This design was run with modified .lib files in place of the original ASAP7 PDK's. Gate delays, capacitances and power were changed (see the excerpt below), so these are not the results of the original ASAP7. The PDK's .lef, .gds and wire RC files are unchanged.

`config.mk`:
```
export PLATFORM = asap7
export DESIGN_NAME = pc_sequencer_flat
export DESIGN_NICKNAME = d
export VERILOG_FILES = /design/src/rtl/kgp_pkg.sv /design/src/rtl/pc_sequencer_if.sv /design/src/rtl/next_pc_sel.sv /design/src/rtl/pc_sequencer.sv /design/src/flat_wrapper.sv
export SDC_FILE = /design/constraint.sdc
export NUM_CORES = 1
export LEC_CHECK = 0
export ABC_CLOCK_PERIOD_IN_PS = 653
export BUFFER_PORTS_ARGS = -buffer_cell BUFx2_ASAP7_75t_R
export CELL_PAD_IN_SITES_DETAIL_PLACEMENT = 1
export CELL_PAD_IN_SITES_GLOBAL_PLACEMENT = 2
export CORE_AREA = 2 2 18.6 18.8
export CORNER = TC
export DETAILED_ROUTE_END_ITERATION = 7
export DIE_AREA = 0 0 20.6 20.8
export GPL_ROUTABILITY_DRIVEN = 0
export HOLD_SLACK_MARGIN = 6.0
export PLACE_DENSITY_LB_ADDON = 0.1
export SLEW_MARGIN = 20
export SYNTH_ARGS = -nofsm -noshare
export SYNTH_HDL_FRONTEND = slang
export SYNTH_SLANG_ARGS = --single-unit
export TC_NLDM_LIB_FILES = /design/modified/asap7sc7p5t_AO_RVT_TT_nldm_211120.lib /design/modified/asap7sc7p5t_INVBUF_RVT_TT_nldm_220122.lib /design/modified/asap7sc7p5t_OA_RVT_TT_nldm_211120.lib /design/modified/asap7sc7p5t_SIMPLE_RVT_TT_nldm_211120.lib /design/modified/asap7sc7p5t_SEQ_RVT_TT_nldm_220123.lib
```
`constraint.sdc`:
```
# times in ps, capacitances in fF
create_clock -name clk -period 653 [get_ports clk]
set_input_delay 163.25 -clock clk [delete_from_list [all_inputs] [get_ports clk]]
set_output_delay 163.25 -clock clk [all_outputs]
set_load 1 [all_outputs]
```
`src/rtl/kgp_pkg.sv`:
```
// kgp_pkg: shared definitions for the KGP-RISC fetch sequencer.
// Holds the datapath width, default reset/increment values and the
// sequencer state encoding used by the top and by anything observing
// its debug state output.
package kgp_pkg;

   localparam int KGP_XLEN = 32;

   localparam logic [KGP_XLEN-1:0] DEFAULT_RESET_PC = 32'h0000_0000;
   localparam logic [KGP_XLEN-1:0] DEFAULT_PC_INC   = 32'd1;

   typedef enum logic [2:0] {
      IDLE   = 3'd0,
      FETCH  = 3'd1,
      WAIT   = 3'd2,
      ISSUE  = 3'd3,
      HALTED = 3'd4
   } state_t;

endpackage

```
`src/rtl/pc_sequencer_if.sv`:
```
// pc_sequencer_if: instruction-memory read port plus the fetch-to-execute
// handshake of the KGP-RISC fetch sequencer.
//
// Handshake: instr/instr_valid form a valid/ack pair. While instr_valid=1
// the sequencer holds instr (and its pc) stable; a transfer happens on a
// rising edge where instr_valid=1 and instr_ack=1. redirect, redirect_pc
// and halt_req are only meaningful on that transfer edge.
//
//   imem_en      sequencer -> memory  read enable
//   imem_addr    sequencer -> memory  read address (word address)
//   imem_data    memory -> sequencer  read data, one cycle after imem_en
//   instr        sequencer -> execute instruction held for execute
//   instr_valid  sequencer -> execute instr is valid
//   instr_ack    execute -> sequencer instr consumed
//   redirect     execute -> sequencer taken branch/jump
//   redirect_pc  execute -> sequencer branch/jump target
//   halt_req     execute -> sequencer stop after this instruction
interface pc_sequencer_if;
   import kgp_pkg::*;

   logic                imem_en;
   logic [KGP_XLEN-1:0] imem_addr;
   logic [KGP_XLEN-1:0] imem_data;
   logic [KGP_XLEN-1:0] instr;
   logic                instr_valid;
   logic                instr_ack;
   logic                redirect;
   logic [KGP_XLEN-1:0] redirect_pc;
   logic                halt_req;

   modport master (
      output imem_en, imem_addr, instr, instr_valid,
      input  imem_data, instr_ack, redirect, redirect_pc, halt_req
   );

   modport slave (
      input  imem_en, imem_addr, instr, instr_valid,
      output imem_data, instr_ack, redirect, redirect_pc, halt_req
   );

endinterface

```
`src/rtl/next_pc_sel.sv`:
```
// next_pc_sel: combinational next-fetch-address selection.
//   pc           address of the instruction being retired
//   redirect     take the branch/jump target instead of falling through
//   redirect_pc  branch/jump target, used verbatim (no alignment check)
//   next_pc      next fetch address; pc+PC_INC wraps modulo 2^32
module next_pc_sel
   import kgp_pkg::*;
#(
   parameter logic [KGP_XLEN-1:0] PC_INC = DEFAULT_PC_INC
) (
   input  logic [KGP_XLEN-1:0] pc,
   input  logic                redirect,
   input  logic [KGP_XLEN-1:0] redirect_pc,
   output logic [KGP_XLEN-1:0] next_pc
);

   always_comb begin
      next_pc = pc + PC_INC;
      if (redirect) next_pc = redirect_pc;
   end

endmodule

```
`src/rtl/pc_sequencer.sv`:
```
// pc_sequencer: fetch sequencer for the KGP-RISC core. Owns the program
// counter, reads instruction memory, presents each instruction to execute
// over a valid/ack handshake, follows branch redirects and stops on halt.
//   clk, reset   rising-edge clock, synchronous active-high reset
//   run          start fetching (only looked at in IDLE)
//   bus          memory read port and execute handshake (master side)
//   pc           address of the instruction currently in bus.instr
//   halted       sequencer has stopped; only reset leaves this
//   retire_cnt   number of acknowledged instructions, wraps at 2^32
//   dbg_state    current sequencer state
module pc_sequencer
   import kgp_pkg::*;
#(
   parameter logic [KGP_XLEN-1:0] RESET_PC = DEFAULT_RESET_PC,
   parameter logic [KGP_XLEN-1:0] PC_INC   = DEFAULT_PC_INC
) (
   input  logic                clk,
   input  logic                reset,
   input  logic                run,
   pc_sequencer_if.master      bus,
   output logic [KGP_XLEN-1:0] pc,
   output logic                halted,
   output logic [KGP_XLEN-1:0] retire_cnt,
   output state_t              dbg_state
);

   state_t              state;
   state_t              state_next;
   logic [KGP_XLEN-1:0] fetch_pc;
   logic [KGP_XLEN-1:0] instr_q;
   logic [KGP_XLEN-1:0] next_fetch_pc;
   logic                ack_take;

   next_pc_sel #(.PC_INC(PC_INC)) u_next_pc_sel (
      .pc          (pc),
      .redirect    (bus.redirect),
      .redirect_pc (bus.redirect_pc),
      .next_pc     (next_fetch_pc)
   );

   always_ff @(posedge clk) begin
      if (reset) state <= IDLE;
      else       state <= state_next;
   end

   always_comb begin
      state_next      = state;
      bus.imem_en     = 1'b0;
      bus.instr_valid = 1'b0;
      halted          = 1'b0;
      ack_take        = 1'b0;
      unique case (state)
         IDLE: begin
            if (run) state_next = FETCH;
         end
         FETCH: begin
            bus.imem_en = 1'b1;
            state_next  = WAIT;
         end
         WAIT: begin
            state_next = ISSUE;
         end
         ISSUE: begin
            bus.instr_valid = 1'b1;
            ack_take        = bus.instr_ack;
            if (bus.instr_ack) state_next = bus.halt_req ? HALTED : FETCH;
         end
         HALTED: begin
            halted = 1'b1;
         end
         default: begin
            state_next = IDLE;
         end
      endcase
   end

   // fetch_pc doubles as the registered read address: it only changes on
   // an ack edge, so it is stable through the following FETCH and WAIT.
   always_ff @(posedge clk) begin
      if (reset) begin
         fetch_pc   <= RESET_PC;
         pc         <= RESET_PC;
         instr_q    <= '0;
         retire_cnt <= '0;
      end else begin
         if (state == WAIT) begin
            instr_q <= bus.imem_data;
            pc      <= fetch_pc;
         end
         if (ack_take) begin
            retire_cnt <= retire_cnt + 32'd1;
            // A halting instruction keeps fetch_pc; redirect is dropped.
            if (!bus.halt_req) fetch_pc <= next_fetch_pc;
         end
      end
   end

   assign bus.imem_addr = fetch_pc;
   assign bus.instr     = instr_q;
   assign dbg_state     = state;

endmodule

```
`src/flat_wrapper.sv`:
```
// flat-port wrapper written by rule: the top's interface ports become plain ports
module pc_sequencer_flat import kgp_pkg::*;
#(
   parameter logic [KGP_XLEN-1:0] RESET_PC = DEFAULT_RESET_PC,
   parameter logic [KGP_XLEN-1:0] PC_INC   = DEFAULT_PC_INC
)
  (clk, reset, run, pc, halted, retire_cnt, dbg_state, bus_imem_en, bus_imem_addr, bus_instr, bus_instr_valid, bus_imem_data, bus_instr_ack, bus_redirect, bus_redirect_pc, bus_halt_req);
  pc_sequencer_if bus_i ();
  input  logic clk;
  input  logic reset;
  input  logic run;
  output logic [KGP_XLEN-1:0] pc;
  output logic halted;
  output logic [KGP_XLEN-1:0] retire_cnt;
  output state_t dbg_state;
  output wire logic [$bits(bus_i.imem_en)-1:0] bus_imem_en;
  output wire logic [$bits(bus_i.imem_addr)-1:0] bus_imem_addr;
  output wire logic [$bits(bus_i.instr)-1:0] bus_instr;
  output wire logic [$bits(bus_i.instr_valid)-1:0] bus_instr_valid;
  input wire logic [$bits(bus_i.imem_data)-1:0] bus_imem_data;
  input wire logic [$bits(bus_i.instr_ack)-1:0] bus_instr_ack;
  input wire logic [$bits(bus_i.redirect)-1:0] bus_redirect;
  input wire logic [$bits(bus_i.redirect_pc)-1:0] bus_redirect_pc;
  input wire logic [$bits(bus_i.halt_req)-1:0] bus_halt_req;
  assign bus_imem_en = bus_i.imem_en;
  assign bus_imem_addr = bus_i.imem_addr;
  assign bus_instr = bus_i.instr;
  assign bus_instr_valid = bus_i.instr_valid;
  assign bus_i.imem_data = bus_imem_data;
  assign bus_i.instr_ack = bus_instr_ack;
  assign bus_i.redirect = bus_redirect;
  assign bus_i.redirect_pc = bus_redirect_pc;
  assign bus_i.halt_req = bus_halt_req;
  pc_sequencer #(.RESET_PC(RESET_PC), .PC_INC(PC_INC)) u_core (.clk(clk), .reset(reset), .run(run), .bus(bus_i), .pc(pc), .halted(halted), .retire_cnt(retire_cnt), .dbg_state(dbg_state));
endmodule
```
`asap7_excerpts/config.mk`:
```
# Excerpt of asap7/config.mk
# A value set with ?= is a default, which the design's own settings replace.
export DONT_USE_CELLS          = *x1p*_ASAP7* *xp*_ASAP7*
export DONT_USE_CELLS          += SDF* ICG*
export IO_PLACER_H             ?= M4
export IO_PLACER_V             ?= M5
export PLACE_DENSITY ?= 0.60
export MIN_ROUTING_LAYER       ?= M2
export MIN_CLK_ROUTING_LAYER   ?= M4
export MAX_ROUTING_LAYER       ?= M7
```
`asap7_excerpts/tech.lef`:
```
# Excerpt of asap7/lef/asap7_tech_1x_201209.lef
LAYER M2
  TYPE ROUTING ;
  DIRECTION HORIZONTAL ;
  WIDTH 0.018 ;
  PITCH 0.045 0.036 ;
END M2
LAYER M3
  TYPE ROUTING ;
  DIRECTION VERTICAL ;
  PITCH 0.036 ;
  WIDTH 0.018 ;
END M3
LAYER M4
  TYPE ROUTING ;
  DIRECTION HORIZONTAL ;
  PITCH 0.048 ;
  WIDTH 0.024 ;
END M4
LAYER M5
  TYPE ROUTING ;
  DIRECTION VERTICAL ;
  PITCH 0.048 ;
  WIDTH 0.024 ;
END M5
LAYER M6
  TYPE ROUTING ;
  DIRECTION HORIZONTAL ;
  PITCH 0.064 ;
  WIDTH 0.032 ;
END M6
LAYER M7
  TYPE ROUTING ;
  DIRECTION VERTICAL ;
  PITCH 0.064 ;
  WIDTH 0.032 ;
  TYPE ROUTING ;
  DIRECTION VERTICAL ;
END M7
# Excerpt of asap7/lef/asap7sc7p5t_28_R_1x_220121a.lef
SITE asap7sc7p5t
  CLASS CORE ;
  SIZE 0.054 BY 0.270 ;
END asap7sc7p5t
```
`asap7_excerpts/setRC.tcl`:
```
# Excerpt of asap7/setRC.tcl
# kohm/um and fF/um, for estimates until the routed wires are extracted.
set_layer_rc -layer M2 -resistance 4.62311E-02 -capacitance 1.84542E-01
set_layer_rc -layer M3 -resistance 3.63251E-02 -capacitance 1.53955E-01
set_layer_rc -layer M4 -resistance 2.03083E-02 -capacitance 1.89434E-01
set_layer_rc -layer M5 -resistance 1.93005E-02 -capacitance 1.71593E-01
set_layer_rc -layer M6 -resistance 1.18619E-02 -capacitance 1.76146E-01
set_layer_rc -layer M7 -resistance 1.25311E-02 -capacitance 1.47030E-01
set_wire_rc -signal -resistance 3.23151E-02 -capacitance 1.73323E-01
set_wire_rc -clock -resistance 5.13971E-02 -capacitance 1.44549E-01
```
`asap7_excerpts/modified/cells.lib`:
```
/* Modified .lib (not the original ASAP7 values) */
/* Excerpt of the modified library that the flow read. It holds, for a selection of cell families,
   the type with the most total area after synthesis (run 1). It also covers part of the worst setup
   path after synthesis (run 1). Some of that path's arcs have their delay table, with only the
   index points near the path's slews and loads. Of an arc's conditions, only those that set its
   delay on the path are kept. The other tables are samples, cut to their first index points. Units
   and nominal conditions, the same in each file, are given once. Everything else is left out. */
/* /design/modified/asap7sc7p5t_AO_RVT_TT_nldm_211120.lib (modified) */
library (asap7sc7p5t_AO_RVT_TT_nldm_211120) {
  delay_model : table_lookup;
  capacitive_load_unit (1,ff);
  leakage_power_unit : "1pW";
  time_unit : "1ps";
  voltage_unit : "1V";
  input_threshold_pct_fall : 50;
  input_threshold_pct_rise : 50;
  nom_voltage : 0.7;
  output_threshold_pct_fall : 50;
  output_threshold_pct_rise : 50;
  slew_lower_threshold_pct_fall : 10;
  slew_lower_threshold_pct_rise : 10;
  slew_upper_threshold_pct_fall : 90;
  slew_upper_threshold_pct_rise : 90;
  lu_table_template (delay_template_7x7_x1) {
    variable_1 : input_net_transition;
    variable_2 : total_output_net_capacitance;
  }
  cell (AO21x1_ASAP7_75t_R) {
    area : 0.08748;
    leakage_power () {
      value : 114.053;
    }
    pin (Y) {
      direction : output;
      function : "(A1 * A2) + (B)";
      timing () {
        related_pin : "A1";
        timing_sense : positive_unate;
        timing_type : combinational;
        cell_rise (delay_template_7x7_x1) {
          index_1 ("5, 10");
          index_2 ("0.72, 1.44");
          values ( \
            "9.59224, 11.475", \
            "10.2296, 12.1114" \
          );
        }
      }
    }
    pin (A1) {
      direction : input;
      capacitance : 0.517103;
      rise_capacitance : 0.517103;
      fall_capacitance : 0.509155;
    }
    pin (A2) {
      direction : input;
      capacitance : 0.530119;
      rise_capacitance : 0.530119;
      fall_capacitance : 0.529737;
    }
    pin (B) {
      direction : input;
      capacitance : 0.530785;
      rise_capacitance : 0.524994;
      fall_capacitance : 0.530785;
    }
  }
}
/* /design/modified/asap7sc7p5t_INVBUF_RVT_TT_nldm_220122.lib (modified) */
library (asap7sc7p5t_INVBUF_RVT_TT_nldm_211120) {
  lu_table_template (delay_template_7x7_x1) {
    variable_1 : input_net_transition;
    variable_2 : total_output_net_capacitance;
  }
  power_lut_template (power_template_7x7_x1) {
    variable_1 : input_transition_time;
    variable_2 : total_output_net_capacitance;
  }
  cell (BUFx2_ASAP7_75t_R) {
    area : 0.0729;
    leakage_power () {
      value : 257.845;
    }
    pin (Y) {
      direction : output;
      function : "A";
    }
    pin (A) {
      direction : input;
      capacitance : 0.678534;
      rise_capacitance : 0.678534;
      fall_capacitance : 0.678472;
    }
  }
  cell (BUFx3_ASAP7_75t_R) {
    area : 0.08748;
    pin (Y) {
      direction : output;
      function : "A";
      timing () {
        related_pin : "A";
        timing_sense : positive_unate;
        timing_type : combinational;
        cell_fall (delay_template_7x7_x1) {
          index_1 ("10, 20");
          index_2 ("5.76, 11.52");
          values ( \
            "14.8374, 18.9077", \
            "17.0634, 21.0304" \
          );
        }
      }
    }
    pin (A) {
      direction : input;
      capacitance : 0.799579;
      rise_capacitance : 0.799579;
      fall_capacitance : 0.799549;
    }
  }
  cell (INVx1_ASAP7_75t_R) {
    area : 0.04374;
    leakage_power () {
      value : 59.8558;
    }
    pin (Y) {
      direction : output;
      function : "!A";
      timing () {
        related_pin : "A";
        timing_sense : negative_unate;
        timing_type : combinational;
        cell_fall (delay_template_7x7_x1) {
          index_1 ("5, 10");
          index_2 ("1.44, 2.88, 5.76");
          values ( \
            "6.46509, 10.0701, 17.2662", \
            "7.82289, 11.4243, 18.5949" \
          );
        }
      }
      internal_power () {
        related_pin : "A";
        rise_power (power_template_7x7_x1) {
          index_1 ("5, 10, 20");
          index_2 ("0.72, 1.44, 2.88");
          values ( \
            "0.126439, 0.129747, 0.131982", \
            "0.120886, 0.124008, 0.124963", \
            "0.11894, 0.120912, 0.124834" \
          );
        }
      }
    }
    pin (A) {
      direction : input;
      capacitance : 0.781109;
      rise_capacitance : 0.781109;
      fall_capacitance : 0.780755;
    }
  }
}
/* /design/modified/asap7sc7p5t_OA_RVT_TT_nldm_211120.lib (modified) */
library (asap7sc7p5t_OA_RVT_TT_nldm_211120) {
  lu_table_template (delay_template_7x7_x1) {
    variable_1 : input_net_transition;
    variable_2 : total_output_net_capacitance;
  }
  power_lut_template (power_template_7x7_x1) {
    variable_1 : input_transition_time;
    variable_2 : total_output_net_capacitance;
  }
  cell (OA211x2_ASAP7_75t_R) {
    area : 0.11664;
    leakage_power () {
      value : 145.77;
    }
    pin (Y) {
      direction : output;
      function : "(A1 * B * C) + (A2 * B * C)";
      internal_power () {
        related_pin : "C";
        when : "(!A1 * A2 * B)";
        rise_power (power_template_7x7_x1) {
          index_1 ("5, 10, 20");
          index_2 ("1.44, 2.88");
          values ( \
            "0.249958, 0.258168", \
            "0.24734, 0.255735", \
            "0.245475, 0.253227" \
          );
        }
      }
    }
    pin (A1) {
      direction : input;
      capacitance : 0.551544;
      rise_capacitance : 0.545929;
      fall_capacitance : 0.551544;
    }
    pin (A2) {
      direction : input;
      capacitance : 0.584106;
      rise_capacitance : 0.583816;
      fall_capacitance : 0.584106;
    }
    pin (B) {
      direction : input;
      capacitance : 0.445008;
      rise_capacitance : 0.445008;
      fall_capacitance : 0.43793;
    }
    pin (C) {
      direction : input;
      capacitance : 0.457033;
      rise_capacitance : 0.457033;
      fall_capacitance : 0.447317;
    }
  }
  cell (OAI21x1_ASAP7_75t_R) {
    area : 0.11664;
    pin (Y) {
      direction : output;
      function : "(!A1 * !A2) + (!B)";
      timing () {
        related_pin : "B";
        timing_sense : negative_unate;
        timing_type : combinational;
        when : "(!A1 * A2)";
        cell_rise (delay_template_7x7_x1) {
          index_1 ("5, 10, 20");
          index_2 ("0.72, 1.44, 2.88");
          values ( \
            "4.05975, 5.09333, 7.14688", \
            "5.24575, 6.36551, 8.37743", \
            "6.94168, 8.47078, 10.9629" \
          );
        }
      }
    }
    pin (A1) {
      direction : input;
      capacitance : 1.25701;
      rise_capacitance : 1.25701;
      fall_capacitance : 1.23967;
    }
    pin (A2) {
      direction : input;
      capacitance : 1.07632;
      rise_capacitance : 1.07632;
      fall_capacitance : 1.07624;
    }
    pin (B) {
      direction : input;
      capacitance : 1.41328;
      rise_capacitance : 1.41086;
      fall_capacitance : 1.41328;
    }
  }
}
/* /design/modified/asap7sc7p5t_SIMPLE_RVT_TT_nldm_211120.lib (modified) */
library (asap7sc7p5t_SIMPLE_RVT_TT_nldm_211120) {
  lu_table_template (delay_template_7x7_x1) {
    variable_1 : input_net_transition;
    variable_2 : total_output_net_capacitance;
  }
  cell (AND3x1_ASAP7_75t_R) {
    area : 0.08748;
    leakage_power () {
      value : 102.775;
    }
    pin (Y) {
      direction : output;
      function : "(A * B * C)";
      timing () {
        related_pin : "A";
        timing_sense : positive_unate;
        timing_type : combinational;
        cell_rise (delay_template_7x7_x1) {
          index_1 ("5, 10");
          index_2 ("0.72, 1.44");
          values ( \
            "13.361, 15.6682", \
            "14.1514, 16.4875" \
          );
        }
      }
    }
    pin (A) {
      direction : input;
      capacitance : 0.772579;
      rise_capacitance : 0.771724;
      fall_capacitance : 0.772579;
    }
    pin (B) {
      direction : input;
      capacitance : 0.72445;
      rise_capacitance : 0.72445;
      fall_capacitance : 0.708842;
    }
    pin (C) {
      direction : input;
      capacitance : 0.7235;
      rise_capacitance : 0.7235;
      fall_capacitance : 0.706453;
    }
  }
  cell (NAND2x1_ASAP7_75t_R) {
    area : 0.08748;
    leakage_power () {
      value : 163.312;
    }
    pin (Y) {
      direction : output;
      function : "(!A) + (!B)";
      timing () {
        related_pin : "A";
        timing_sense : negative_unate;
        timing_type : combinational;
        cell_rise (delay_template_7x7_x1) {
          index_1 ("5, 10");
          index_2 ("0.72, 1.44, 2.88");
          values ( \
            "9.44316, 12.1406, 17.4017", \
            "11.0042, 13.7901, 19.0337" \
          );
        }
      }
    }
    pin (A) {
      direction : input;
      capacitance : 1.04959;
      rise_capacitance : 1.04959;
      fall_capacitance : 1.01121;
    }
    pin (B) {
      direction : input;
      capacitance : 1.04975;
      rise_capacitance : 1.04817;
      fall_capacitance : 1.04975;
    }
  }
  cell (NOR2x1_ASAP7_75t_R) {
    area : 0.08748;
    leakage_power () {
      value : 110.785;
    }
    pin (Y) {
      direction : output;
      function : "(!A * !B)";
      timing () {
        related_pin : "A";
        timing_sense : negative_unate;
        timing_type : combinational;
        cell_rise (delay_template_7x7_x1) {
          index_1 ("5, 10");
          index_2 ("0.72, 1.44, 2.88");
          values ( \
            "6.55228, 8.53302, 12.4351", \
            "7.6138, 9.61018, 13.5326" \
          );
        }
      }
    }
    pin (A) {
      direction : input;
      capacitance : 0.931265;
      rise_capacitance : 0.896281;
      fall_capacitance : 0.931265;
    }
    pin (B) {
      direction : input;
      capacitance : 0.945977;
      rise_capacitance : 0.945977;
      fall_capacitance : 0.94368;
    }
  }
  cell (OR2x2_ASAP7_75t_R) {
    area : 0.08748;
    leakage_power () {
      value : 165.205;
    }
    pin (Y) {
      direction : output;
      function : "(A) + (B)";
    }
    pin (A) {
      direction : input;
      capacitance : 0.694202;
      rise_capacitance : 0.678777;
      fall_capacitance : 0.694202;
    }
    pin (B) {
      direction : input;
      capacitance : 0.713447;
      rise_capacitance : 0.713447;
      fall_capacitance : 0.711796;
    }
  }
  cell (OR4x1_ASAP7_75t_R) {
    area : 0.10206;
    pin (Y) {
      direction : output;
      function : "(A) + (B) + (C) + (D)";
      timing () {
        related_pin : "B";
        timing_sense : positive_unate;
        timing_type : combinational;
        cell_fall (delay_template_7x7_x1) {
          index_1 ("5, 10, 20, 40");
          index_2 ("0.72, 1.44, 2.88");
          values ( \
            "26.7836, 29.9569, 35.1144", \
            "27.5771, 30.7585, 35.9027", \
            "29.2783, 32.4513, 37.5949", \
            "32.898, 36.0603, 41.2355" \
          );
        }
      }
    }
    pin (A) {
      direction : input;
      capacitance : 0.81676;
      rise_capacitance : 0.81676;
      fall_capacitance : 0.811722;
    }
    pin (B) {
      direction : input;
      capacitance : 0.756041;
      rise_capacitance : 0.741271;
      fall_capacitance : 0.756041;
    }
    pin (C) {
      direction : input;
      capacitance : 0.750454;
      rise_capacitance : 0.73573;
      fall_capacitance : 0.750454;
    }
    pin (D) {
      direction : input;
      capacitance : 0.777108;
      rise_capacitance : 0.760065;
      fall_capacitance : 0.777108;
    }
  }
  cell (OR5x1_ASAP7_75t_R) {
    area : 0.11664;
    pin (Y) {
      direction : output;
      function : "(A) + (B) + (C) + (D) + (E)";
      timing () {
        related_pin : "C";
        timing_sense : positive_unate;
        timing_type : combinational;
        cell_fall (delay_template_7x7_x1) {
          index_1 ("10, 20");
          index_2 ("0.72, 1.44, 2.88");
          values ( \
            "34.4227, 37.9504, 43.6212", \
            "36.0062, 39.5451, 45.2218" \
          );
        }
      }
    }
    pin (A) {
      direction : input;
      capacitance : 0.707826;
      rise_capacitance : 0.707826;
      fall_capacitance : 0.705957;
    }
    pin (B) {
      direction : input;
      capacitance : 0.643444;
      rise_capacitance : 0.627674;
      fall_capacitance : 0.643444;
    }
    pin (C) {
      direction : input;
      capacitance : 0.641168;
      rise_capacitance : 0.624946;
      fall_capacitance : 0.641168;
    }
    pin (D) {
      direction : input;
      capacitance : 0.642031;
      rise_capacitance : 0.626146;
      fall_capacitance : 0.642031;
    }
    pin (E) {
      direction : input;
      capacitance : 0.693143;
      rise_capacitance : 0.676107;
      fall_capacitance : 0.693143;
    }
  }
  cell (XNOR2x2_ASAP7_75t_R) {
    area : 0.16038;
    leakage_power () {
      value : 444.69;
    }
    pin (Y) {
      direction : output;
      function : "(A * B) + (!A * !B)";
      timing () {
        related_pin : "A";
        timing_sense : positive_unate;
        timing_type : combinational;
        when : "B";
        cell_rise (delay_template_7x7_x1) {
          index_1 ("5, 10, 20");
          index_2 ("1.44, 2.88");
          values ( \
            "20.3331, 23.7646", \
            "21.4052, 24.8363", \
            "23.4927, 26.9123" \
          );
        }
      }
    }
    pin (A) {
      direction : input;
      capacitance : 1.22555;
      rise_capacitance : 1.22018;
      fall_capacitance : 1.22555;
    }
    pin (B) {
      direction : input;
      capacitance : 1.18484;
      rise_capacitance : 1.18484;
      fall_capacitance : 1.05307;
    }
  }
}
/* /design/modified/asap7sc7p5t_SEQ_RVT_TT_nldm_220123.lib (modified) */
library (asap7sc7p5t_SEQ_RVT_TT_nldm_220123) {
  lu_table_template (delay_template_7x7) {
    variable_1 : input_net_transition;
    variable_2 : total_output_net_capacitance;
  }
  power_lut_template (passive_power_template_7x1) {
    variable_1 : input_transition_time;
  }
  cell (DFFHQNx1_ASAP7_75t_R) {
    area : 0.2916;
    leakage_power () {
      value : 431.906;
    }
    pin (QN) {
      direction : output;
      function : "IQN";
      timing () {
        related_pin : "CLK";
        timing_sense : non_unate;
        timing_type : rising_edge;
        cell_rise (delay_template_7x7) {
          index_1 ("5, 10, 20");
          index_2 ("0.72, 1.44, 2.88");
          values ( \
            "26.7248, 29.5023, 34.0261", \
            "27.7084, 30.4891, 35.0138", \
            "29.5657, 32.3472, 36.8714" \
          );
        }
      }
    }
    pin (CLK) {
      direction : input;
      capacitance : 0.59342;
      rise_capacitance : 0.593084;
      fall_capacitance : 0.59342;
      internal_power () {
        when : "(!D * !QN)";
        fall_power (passive_power_template_7x1) {
          index_1 ("5, 10");
          values ( \
            "0.688604, 0.684486" \
          );
        }
      }
    }
    pin (D) {
      direction : input;
      capacitance : 0.698528;
      rise_capacitance : 0.698528;
      fall_capacitance : 0.694632;
    }
    ff (IQN,IQNN) {
      clocked_on : "CLK";
      next_state : "!D";
    }
  }
}
```
(results with the modified .lib)
== Yosys cells after proc, flatten, opt, wreduce, memory -nomap -nowiden ==
Index checks and enable logic that the tools add are counted.

* Flip-flop bits (word level): 131
* Word-level logic and storage cells: 27
* Input bits: 70

* Reductions and logical operators: 3
* $add $sub $neg: 2
* Equal/unequal tests: 6
* Bitwise gates (word level): 2
* Mux-type cells: 9

{| class="wikitable"
|+ Operators with widths
! cell !! count
|-
| 32-bit by 1-bit adder with 32-bit output (second input constant) || 2
|-
| 32-bit two-way mux || 1
|-
| 3-bit one-hot mux with 5 select lines || 1
|-
| 3-bit two-way mux || 3
|-
| 3-bit by 2-bit equality test with 1-bit output (second input constant) || 2
|-
| 1-bit two-way mux || 4
|-
| 2-bit != test (second input constant) || 2
|-
| 3-bit by 1-bit equality test with 1-bit output (second input constant) || 1
|-
| 3-bit equality test (second input constant) || 1
|-
| 3-bit logical NOT || 1
|-
| 3-bit AND reduction || 1
|-
| 1-bit inverter || 2
|-
| 2-bit AND reduction || 1
|}

== Logic depth before layout (Yosys ltp) ==
Gate-level depths: netlist (run 1).

* Depth in word-level cells: 3
* Gate-level depth with buffers: 8
* Mapped depth without buffers: 5

== Modules after synthesis ==
Synthesis (run 1) repeated with hierarchy kept, for this count alone.

* Cell total of the unflattened synthesis: 837
* Area total of the unflattened synthesis: 102.804 um^2

{| class="wikitable"
|+ By module, submodules not included
! module !! times used !! seq. area each (um^2) !! cells an instance !! area each (um^2)
|-
| pc_sequencer || 1 || 38.200 || 655 || 83.062
|-
| next_pc_sel || 1 || 0.000 || 182 || 19.741
|}

== Worst setup path after synthesis (run 1) ==
No wires, ideal clock.

* Path type: input port to flip-flop
* Start: in bus_instr_ack
* End: reg u_core.retire_cnt[29]
* Slack: 315.6 ps
* Cell stages on the path: 7
* Library setup time: 11.5 ps
* Path buffers: 2
* Arrival time: 325.9 ps
* Cells stage by stage: INVx1 -> OR5x1 -> BUFx3 -> OR4x1 -> BUFx2 -> OR5x1 -> OAI21x1

* Cells in the longest elaborated chain, start to end: 1

{| class="wikitable"
|+ RTL lines
! what !! line !! text
|-
| start: declaration || flat_wrapper.sv:21 || <nowiki>input wire logic [$bits(bus_i.instr_ack)-1:0] bus_instr_ack;</nowiki>
|-
| 1-bit two-way mux || pc_sequencer.sv:52 || <nowiki>unique case (state)</nowiki>
|-
| end signal: assignment || pc_sequencer.sv:91 || <nowiki>retire_cnt <= retire_cnt + 32'd1;</nowiki>
|-
| end: declaration || pc_sequencer.sv:23 || <nowiki>output logic [KGP_XLEN-1:0] retire_cnt,</nowiki>
|}

No other way between the ends.
A chain may end at the register's enable or synchronous reset.

== Worst setup path in the final report (run 1) ==
Ends and elaborated chain as after synthesis.

== Use of the excerpt's cells after synthesis (run 1) ==
{| class="wikitable"
|+ Instances and area
! library cell !! count !! area of all instances (um^2)
|-
| DFFHQNx1 || 131 || 38.200
|-
| OA211x2 || 87 || 10.148
|-
| INVx1 || 138 || 6.036
|-
| OR2x2 || 53 || 4.636
|-
| NAND2x1 || 47 || 4.112
|-
| BUFx2 || 54 || 3.937
|-
| AO21x1 || 40 || 3.499
|-
| OR4x1 || 34 || 3.470
|-
| XNOR2x2 || 17 || 2.726
|-
| OAI21x1 || 22 || 2.566
|-
| AND3x1 || 21 || 1.837
|-
| OR5x1 || 13 || 1.516
|-
| NOR2x1 || 15 || 1.312
|-
| BUFx3 || 2 || 0.175
|-
| types not in the excerpt (17) || 117 || 13.093
|-
| total || 791 || 97.263
|}

== Cell delays on the worst setup path before layout (run 1) ==
No wires, ideal clock.

* Path type: input port to flip-flop
* Input arrival: 163.2 ps

{| class="wikitable"
|+ Arcs
! library cell !! pins !! edges !! input transition (ps) !! load (fF) !! cell delay (ps)
|-
| INVx1 || A -> Y || rise -> fall || 0.0 || 3.68 || 10.7
|-
| OR5x1 || E -> Y || fall -> fall || 20.1 || 0.80 || 38.2
|-
| BUFx3 || A -> Y || fall -> fall || 13.1 || 7.75 || 16.9
|-
| OR4x1 || B -> Y || fall -> fall || 13.3 || 1.36 || 31.0
|-
| BUFx2 || A -> Y || fall -> fall || 14.6 || 7.70 || 20.4
|-
| OR5x1 || C -> Y || fall -> fall || 18.3 || 1.41 || 39.1
|-
| OAI21x1 || B -> Y || fall -> rise || 16.7 || 0.70 || 6.3
|}

* Arrival time: 325.9 ps
* Required time: 641.5 ps
* Slack: 315.6 ps

(results with the modified .lib)
==> run summary, run 1 <==
The maximum root-to-sink buffer count came out at 2. The worst register-to-register path has a depth of 5. Counting every instance in the synthesized netlist gives slightly below 800.

The number of nets with antenna violations after routing came out at 0. Entering global routing, the biggest net connects 85 pins. The relative slew slack is 42.8%. The floorplan step defined a core boundary enclosing about 270 um2.

The post-synthesis sequential area ratio came out at about two fifths. The M4 routed wirelength is 255 um. The number of setup buffers added after CTS is 0. The part of the power in combinational logic came out at a little under an eighth.

VDD sags by at most 2180 uV. The wire length of the first global-routing pass came out at between 4 and 5 mm. Before antenna repair, the detailed router went through 4 iterations. The total grt overflow came out at 0.

The analysis attributes to net switching a power of 188 uW. The max capacitance violation total is 0. The number of nets in the synthesized netlist is around 860. The sequential fraction of design power came out at around 46%. Counting distinct cell types in the post-synthesis netlist gives 31. The category of the worst setup path capture point is a register. The ratio of cells with drive above 1 in the final layout came out at a little over two fifths. The growth of design area from synthesis to finish came out at 21.0%. Summed over all layers, the routed wires come to between 2 and 3 mm. The final-report setup violation count came out at 0.

Yosys instantiated no cell more often than INVx1. The switching part of the total is 26.8%. Among all flip-flop cells after synthesis, the most frequent one is DFFHQNx1. The category of the critical setup timing path is primary input to register. The area of the die is 428 um2. Once the clock tree was built, the resizer swapped 0 gates to a different size.

The die boundary height came out at roughly 21 um. The warning count from the yosys run is 1. The CTS clock-pin slew for the worst setup and hold paths came out at roughly 11 ps. The clock sink count is approximately 130. The share of total power dissipated in the clock network is about two fifths. The minimum hold slack came out at around 32 ps. Setup repair after global routing left no endpoint under its margin. The upper clock frequency limit came out at between 2 and 3 GHz. The antenna diode instance count came out at 0. The run finished with clean final reports. The clock insertion delay at the later pin of the skew report is between 50 and 60 ps. The level count of the clock H-tree is 4.

The number of global-route vias before repair was approximately 7700. Along the worst hold path, the cell count comes to 1. The async set-or-reset flop fraction in the synthesized netlist is 0%. The number of placed I/O pins is slightly above 200.

The commonest cells after synthesis are INVx1 (138), DFFHQNx1 (131), OA211x2 (87). Across the routed clock network, the largest skew measured is slightly above 5 ps. The row count came out at between 60 and 70. The die is around 20 um wide. The area fraction of the dominant cell type after synthesis came out at between 30% and 40%.

The vias per cell is 7.16. The starting DRC count in detailed routing is between 150 and 200. The number of buffers created by CTS came out at 17.

The final critical path time including I/O delays and setup is approximately 380 ps. The number of max-slew violations in the final report is 0. The number of nets in the finished design is around 1000. The path class of the tightest hold or removal check is register to register. The tree is rooted in a BUFx4.

Detailed placement finished with a half-perimeter wire length of 2.09 mm. The routed length on M2 is between 1 and 1.5 mm. TritonCTS built the clock tree. The total power per unit cell area came out at around 6000 mW/mm2. The initial standard-cell utilization of the core came out at between 30% and 40%. Of all cell types, the one taking the most synthesized area is DFFHQNx1. The number of buffers added to fix hold violations after cts came out at 0. The register bit count reported by yosys came out at between 100 and 150. The number of hold violations in the final report is 0. Sorting the synthesized cells by area gives the leading types as DFFHQNx1 (39%), OA211x2 (10%), INVx1 (6.2%).

Across every metal layer, demand over resource in global routing totals between 7 and 8%. The leakage component of the power is roughly 0.17 uW. The number of remaining DRC errors came out at 0. The portion of the clock cycle consumed by the worst path in the final layout is 57.5%. The count of buffers inserted at the top-level ports came out at a little over 200. For the pin with the worst max-slew slack, the measured transition is 183 ps. The data arrival time of the critical path is between 400 and 500 ps. The data required time at the worst endpoint is slightly below 700 ps. The final setup TNS is 0 ps.

After detailed routing, the average wire length per cell comes to about 2.6 um. The cell area that synthesis handed to floorplanning was roughly 97 um2. The mean instance size in the synthesized netlist is between 0.1 and 0.15 um2.

The final route contains 7835 vias. Of all nets on the critical path, the largest fanout is 20. The worst setup path is launched from a primary input.

The cell-internal power is between 500 and 600 uW. The M3 wire length came out at between 1 and 1.5 mm.
## registers in the layout (all words and copies together), names as in the netlist
name,flops
u_core.bus.imem_addr,32
u_core.bus.instr,32
u_core.dbg_state,3
u_core.pc,32
u_core.retire_cnt,32
## worst paths after layout
check,startpoint,to,slack (ps)
worst max-delay path,bus_instr_ack,u_core.retire_cnt[29],278
worst max register to register,u_core.dbg_state[2],u_core.retire_cnt[29],358
worst min-delay path,u_core.bus.imem_addr[4],u_core.bus.imem_addr[4],32
worst min register to register,u_core.bus.imem_addr[4],u_core.bus.imem_addr[4],32
## power groups by stage
stage | logic [uW] | registers (uW) | clock network (uW)
CTS | 85.8 | 325 | 298
global placement | 84.6 | 331 | 0
global route | 89.6 | 325 | 305
finish | 84.3 | 325 | 295
floorplan | 60.5 | 329 | 0
detailed placement | 85.4 | 332 | 0
## stage by stage
step	std cells	util [%]	worst slack [ps]	instance area (um2)	total power [uW]
2_1_floorplan	791	-	316	97.3	389
3_3_place_gp	1063	41.1	232	112	416
3_5_place_dp	1063	41.1	227	112	417
4_1_cts	1095	43.2	282	118	709
5_1_grt	1095	43.2	277	118	720
6_report	1095	43.2	278	118	703
## cell families (layout without fill, tap and decap cells)
family                    count (synthesis)  in the layout  synth area share, %
AOI/OAI and AO/OA                       194            194                 22.7
xor gates and xnor gates                 21             21                 3.52
buffers and inverters                   196            378                 10.6
DFF                                     131            131                 39.3
and+or+nand+nor                         249            249                 23.8
## cell type report
type                    count  area [um2]
multi-input cells         464        48.7
clock buffers              23        4.77
fillers                  1778         155
repair buffers            207        15.1
well taps                 122        3.56
flip-flops and latches    131        38.2
inverters                 139        6.12
clock inverters             9        1.12
## metal layers
layer | vias up | share of wire, % | track usage (%)
M1 | 3020 | - | -
M2 | 4240 | 41 | 17.0
M3 | 442 | 44 | 14.5
M4 | 133 | 9.0 | 3.54
M5 | 0 | 5.8 | 3.15
M6 | 0 | 0 | 0
M7 | - | 0 | 0
## critical path, cell delays in order
cell     delay, ps
BUFx2           10
INVx1           14
OR5x1           66
OR4x1           92
OR5x1           53
OAI21x1          7
## placed cells by master, fill, tap and decap left out, types with 3 or more instances in the layout
cell type  count
AND2x2        10
AND3x1        21
AND4x1         5
AO21x1        40
AO221x1        5
AO22x1         3
AOI211x1       4
AOI21x1        8
AOI221x1       3
BUFx10        17
BUFx16f        3
BUFx2        203
BUFx3          4
DFFHQNx1     131
INVx1        137
INVx3          3
INVx5          3
INVx6          3
NAND2x1       47
NOR2x1        15
NOR3x1         6
OA211x2       87
OA21x2        18
OAI21x1       22
OR2x2         53
OR3x1         44
OR4x1         34
OR5x1         13
XNOR2x1        4
XNOR2x2       17
No activity file was read; power rests on OpenSTA's default activity.
==> inputs of run 2 (changes only) <==
--- a/config.mk
+++ b/config.mk
@@ -5,14 +5,14 @@
 export SDC_FILE = /design/constraint.sdc
 export NUM_CORES = 1
 export LEC_CHECK = 0
-export ABC_CLOCK_PERIOD_IN_PS = 653
+export ABC_CLOCK_PERIOD_IN_PS = 390
 export BUFFER_PORTS_ARGS = -buffer_cell BUFx2_ASAP7_75t_R
 export CELL_PAD_IN_SITES_DETAIL_PLACEMENT = 1
 export CELL_PAD_IN_SITES_GLOBAL_PLACEMENT = 2
-export CORE_AREA = 2 2 18.6 18.8
+export CORE_AREA = 2 2 19.3 19.5
 export CORNER = TC
 export DETAILED_ROUTE_END_ITERATION = 7
-export DIE_AREA = 0 0 20.6 20.8
+export DIE_AREA = 0 0 21.3 21.5
 export GPL_ROUTABILITY_DRIVEN = 0
 export HOLD_SLACK_MARGIN = 6.0
 export PLACE_DENSITY_LB_ADDON = 0.1
==> constraint.sdc (replaced) <==
# times in ps, capacitances in fF
create_clock -name clk -period 390 [get_ports clk]
set_input_delay 97.5 -clock clk [delete_from_list [all_inputs] [get_ports clk]]
set_output_delay 97.5 -clock clk [all_outputs]
set_load 1 [all_outputs]
(results with the modified .lib)
==> run summary, run 2 (synthesis results as in run 1) <==
The part of the power in the clock network is between 40 and 50%. The clock tree from TritonCTS is built. The cell at the root of the clock tree is BUFx4. The number of max-slew violations in the final report is 0.

The total cell area at the placement stage is ~110 um2. The area inside the core boundary came out at 298 um2. The total iterations of the first detailed-routing run is 3. The number of cell instances on the worst register-to-register path is 5. Detailed routing inserted a total of slightly below 8000 vias. After clock tree synthesis, the setup repair step added 0 buffers.

The number of stages on the worst hold path is 1. After global routing the overflow that remains totals 0. The total power per unit cell area came out at a little under 10000 mW/mm2. The final-report setup violation count is 0.

Pin placement for this block handled approximately 200 I/O pins. The maximum root-to-sink buffer count came out at 2. The die boundary height is roughly 22 um. The antenna diode instance count came out at 0.

Once detail routing completed, the nets flagged for antenna violations numbered 0. Setup repair after global routing left no endpoint under its margin. Of all nets on the critical path, the largest fanout is 55. For the pin with the worst max-slew slack, the measured transition is between 150 and 200 ps. The post-route cell area is between 100 and 150 um2.

The worst setup path is captured at a register. The initialized floorplan defines 64 standard-cell rows. The max capacitance violation total is 0. The number of hold violations in the final report is 0.

The level count of the clock H-tree came out at 4. The class of the most critical hold timing path is register to register. The vias per cell is around 7. The sequential fraction of design power came out at 46.8%. The part of the power in combinational logic is 12.4%. The post-detailed-route wirelength per cell came out at 2.60 um.

Data on the critical path is required at its endpoint by between 400 and 500 ps. The number of buffers created by CTS is 17. The number of gates resized after CTS was 0. Adding up every negative setup slack in the final design gives 0 ps. Cell internal power was estimated by the tool at roughly 860 uW. The design draws about 1200 uW.

For the worst-skew pair, the clock arrives at the later sink with an insertion delay of ~57 ps. The wire length of the first global-routing pass is around 4.3 mm. In the final layout, flip-flops and latches occupy between 30 and 40 um2.

The number of nets in the finished design came out at around 1000. The number of remaining DRC errors came out at 0. The portion of the clock cycle consumed by the worst path in the final layout came out at 69.9%.

The category of the critical setup timing path is register to register. For this block, the initial DRC count from the detailed router was 199. In this run the power spent charging and discharging nets is between 300 and 400 uW. The path with the worst hold slack has its endpoint at u_core.bus.imem_addr[2]. The CTS clock-pin slew for the worst setup and hold paths is between 10 and 15 ps. The worst-case IR drop observed on VDD is about 2700 uV.

The growth of design area from synthesis to finish came out at 21.9%. Measured along the x axis, the die boundary spans 21.3 um. In this run the critical register-to-register path is captured at u_core.pc[19]. The data arrival time of the critical path came out at ~320 ps. The aggregate global-route resource usage came out at 7.46%.

The analysis attributes to cell leakage a power of between 0.15 and 0.2 uW. The kind of launch point of the worst setup path is a register. The worst reg-to-reg setup slack came out at approximately 120 ps. The count of buffers inserted at the top-level ports came out at roughly 200. The largest net degree at the start of global routing came out at 56. The final HPWL from detailed placement is roughly 2.2 mm.

The ratio of cells with drive above 1 in the final layout came out at 44.6%. The number of global-route vias before repair is 7290. The upper clock frequency limit is about 3.7 GHz. In this run the most critical hold path is launched from u_core.bus.imem_addr[2].

The routed wire length is 2.89 mm. The clock sink count is roughly 130. The area of the die came out at 458 um2. The most common cell after layout, fill and taps aside is BUFx2. In the layout the commonest cells are BUFx2 (205), INVx1 (137), DFFHQNx1 (131). The worst clock skew came out at 6.61 ps.

The run finished with clean final reports. The final critical path time including I/O delays and setup is 273 ps. The multi-input combinational cell area is about 49 um2.

The initial standard-cell utilization of the core is 32.7%. The startpoint identified for the worst register-to-register timing path is u_core.dbg_state[0]. The switching part of the total came out at between 20% and 30%.

The minimum hold slack is about 32 ps. The worst pin sits at a relative slew slack of roughly half. The number of buffers added to fix hold violations after cts is 0. The fill cell instance count of the final layout came out at a little under 2000.
## run 2: cell types whose count changed in the layout (fill, tap and decap cells not counted), sizes merged
cell	change
CKINVDC	-1
BUF	+11
## run 2: metal layers
metal	part of all wire, %	wire length, um	global-route usage (%)	vias to the layer above
M2	43	1250	16.9	4250
M4	9.7	280	3.87	114
M7	0	0	0	-
M6	0	0	0	0
M5	4.0	115	2.12	2
M1	-	-	-	3042
M3	43	1250	13.7	370
## run 2: worst max-delay path by stage
stage	end	depth (start not counted)	from	slack, ps
final	u_core.pc[19]	5	u_core.dbg_state[0]	117
after global placement	u_core.retire_cnt[31]	7	bus_instr_ack	84
after CTS	u_core.bus.imem_addr[31]	5	u_core.pc[1]	130
after floorplan	u_core.retire_cnt[29]	7	bus_instr_ack	118
after global routing	u_core.pc[25]	5	u_core.dbg_state[0]	109
after detailed placement	u_core.retire_cnt[29]	7	bus_instr_ack	82
## run 2: layout make-up
cell class	instances	area share [%]
well taps	128	3.15
repair buffers	218	13.8
flip-flops and latches	131	32.2
clock buffers	23	3.95
clock inverters	8	0.603
inverters	139	5.17
multi-input cells	464	41.1
## run 2: stage by stage
step	utilization, %	cells	setup slack (ps)
2_1_floorplan	-	791	118
3_3_place_gp	38.0	1080	83.7
3_5_place_dp	38.0	1080	81.9
4_1_cts	39.8	1111	130
5_1_grt	39.8	1111	109
6_report	39.8	1111	117
## run 2: power groups by stage
stage / Combinational [uW] / Clock [uW] / Sequential [uW]
detailed placement: 145 / 0 / 555
CTS: 146 / 483 / 544
finish: 143 / 475 / 543
global placement: 145 / 0 / 555
floorplan: 101 / 0 / 551
global route: 152 / 496 / 544
## run 2: critical path, cell delays in order, from the launching register on
cell and delay (ps):
DFFHQNx1 47, INVx1 23, OR3x1 72, BUFx10 35, NAND2x1 24, OA211x2 21
==> inputs of run 3 (changes only) <==
--- a/config.mk
+++ b/config.mk
@@ -5,7 +5,7 @@
 export SDC_FILE = /design/constraint.sdc
 export NUM_CORES = 1
 export LEC_CHECK = 0
-export ABC_CLOCK_PERIOD_IN_PS = 390
+export ABC_CLOCK_PERIOD_IN_PS = 270
 export BUFFER_PORTS_ARGS = -buffer_cell BUFx2_ASAP7_75t_R
 export CELL_PAD_IN_SITES_DETAIL_PLACEMENT = 1
 export CELL_PAD_IN_SITES_GLOBAL_PLACEMENT = 2
==> constraint.sdc (replaced) <==
# times in ps, capacitances in fF
create_clock -name clk -period 270 [get_ports clk]
set_input_delay 67.5 -clock clk [delete_from_list [all_inputs] [get_ports clk]]
set_output_delay 67.5 -clock clk [all_outputs]
set_load 1 [all_outputs]
(results with the modified .lib)
==> run summary, run 3 (synthesis results as in run 1) <==
At the placement stage, the worst setup path has a slack of roughly 23 ps. The largest net degree at the start of global routing is 58. The cell at the root of the clock tree is BUFx4. Leaving out fill and tap cells, the most frequent cells in the layout are BUFx2 (203), INVx1 (137), DFFHQNx1 (131). The number of max-slew violations in the final report came out at 0. The initial standard-cell utilization of the core came out at 32.7%. Leaving out fill and tap cells, the most frequent cell in the layout is BUFx2.

The number of remaining DRC errors came out at 0. The number of hold violations in the final report is 0. The relative slew slack came out at between 60% and 70%.

The flow ran to the end, and the final reports show no timing, DRC or antenna violations. The worst setup path is captured at a register. The M4 routed wirelength came out at approximately 300 um. The post-detailed-route wirelength per cell is 2.58 um. The final HPWL from detailed placement came out at ~2.2 mm. The routed length on M2 is between 1 and 1.5 mm. The worst setup path is launched from a register. The antenna diode instance count came out at 0. Once detail routing completed, the nets flagged for antenna violations numbered 0.

The floorplan has 64 rows. The worst setup path is of the register to register kind. The CTS clock-pin slew for the worst setup and hold paths came out at approximately 12 ps. The maximum root-to-sink buffer count is 2. The total grt overflow is 0. The clock sink count came out at about 130. The largest individual stage delay along the critical path comes from the cell OR3x1. The detailed router finished its first iteration with ~130 violations. The area inside the core boundary came out at 298 um2.

For the pin with the worst max-slew slack, the measured transition is about 100 ps. From synthesis to final layout, the design area changed by 23.1%. The leakage component of the power came out at about 0.18 uW. Derived from the worst setup path, the maximum achievable clock frequency is ~4.3 GHz. For this block, the routed nets add up to between 2 and 3 mm of wire. The portion of the clock cycle consumed by the worst path in the final layout came out at a little under 90%.

The worst ir drop on vdd is 4660 uV. The worst clock skew came out at between 4 and 5 ps. After detailed routing, the number of vias per cell comes to between 6 and 7. The minimum hold slack is between 20 and 30 ps. The die is about 21 um wide.

The final-report setup violation count is 0. The M3 wire length is approximately 1.2 mm. Among the stages of the critical path, the cell type that occurs most often is OR3x1. Input and output buffers added on the ports amount to slightly above 200.

The final setup TNS came out at 0 ps. The area of the die came out at between 400 and 500 um2. The data required time at the worst endpoint is between 300 and 400 ps. The clock insertion delay at the later pin of the skew report came out at approximately 55 ps. The first detailed-routing pass ran for 4 iterations. The class of the most critical hold timing path is primary input to register. The level count of the clock H-tree came out at 4. Fill cells in the final layout number slightly below 2000.

Setup slack closes at 36.7 ps. The total power per unit cell area came out at 14000 mW/mm2. The ratio of cells with drive above 1 in the final layout came out at between 40 and 50%. The post-route cell area came out at ~120 um2. The critical path goes through OR5x1 > OR3x1 > OR3x1 > XNOR2x1 > OA211x2. The delay of the slowest cell on the worst path is between 50 and 60 ps. The first global-routing pass estimated 4.29 mm of wire. The number of vias in the routed layout is 7777. The final core utilization is ~40%.

The number of nets in the finished design came out at around 1100. Post-CTS timing repair inserted 0 buffers for setup. The number of global-route vias before repair came out at 7300.

The kind of cell with the highest combined delay on the critical path is simple AND/OR/NAND/NOR gates. The maximum fanout along the worst path came out at 8. The number of buffers created by CTS is 17. The max capacitance violation total came out at 0.

The die boundary height is between 20 and 25 um. The number of placed I/O pins is about 200. The number of resized instances in the post-cts repair step came out at 0.

Setup repair after global routing left no endpoint under its margin. The aggregate global-route resource usage came out at under 10%. The critical path contains buffers and inverters numbering 0 combined. The total cell area at the placement stage is between 100 and 150 um2.

The number of buffers added to fix hold violations after cts is 0. The clock tree from TritonCTS is built. The data arrival time of the critical path is ~280 ps. The final critical path time including I/O delays and setup is approximately 230 ps.
[run 3: changes by cell type in the layout (fill, tap and decap cells not counted), sizes merged]
cell,delta
BUF,+12
[run 3: worst paths after layout]
| kind | slack (ps) | end | cells after the start | from |
|---|---|---|---|---|
| setup reg to reg | 37 | u_core.bus.imem_addr[31] | 5 | u_core.pc[1] |
| hold / removal | 29 | u_core.bus.imem_addr[26] | 3 | bus_redirect_pc[26] |
| setup / recovery | 37 | u_core.bus.imem_addr[31] | 5 | u_core.pc[1] |
| hold reg to reg | 32 | u_core.retire_cnt[3] | 1 | u_core.retire_cnt[3] |
[run 3: stage by stage]
stage | power, uW | instances
6_report | 1680 | 1123
5_1_grt | 1720 | 1123
4_1_cts | 1700 | 1123
3_5_place_dp | 1020 | 1091
3_3_place_gp | 1020 | 1091
2_1_floorplan | 941 | 791
[run 3: layout make-up]
class / instances / area (um2) / share of cell area [%]
clock inverter: 8 / 0.685 / 0.572
multi-input combinational: 464 / 48.7 / 40.7
clock buffer: 24 / 4.77 / 3.98
inverter: 139 / 6.12 / 5.12
timing repair buffer: 229 / 17.5 / 14.6
sequential: 131 / 38.2 / 31.9
tap: 128 / 3.73 / 3.12
[run 3: power breakdown]
part / internal [uW] / switching [uW]
sequential: 753 / 32.1
clock: 378 / 307
combinational: 110 / 101
[run 3: per-layer routing]
metal  track usage [%]  share of wire, %  up-vias
M1                   -                 -     3064
M2                16.8                43     4235
M3                13.5                43      364
M4                3.99                10      108
M5                2.47               4.4        6
M6                   0                 0        0
M7                   0                 0        -
[run 3: tightest hold or removal path: cells and delay by family]
kind / cells / cell delay, ps
buf+inv: 1 / 10
compound gates: 2 / 13
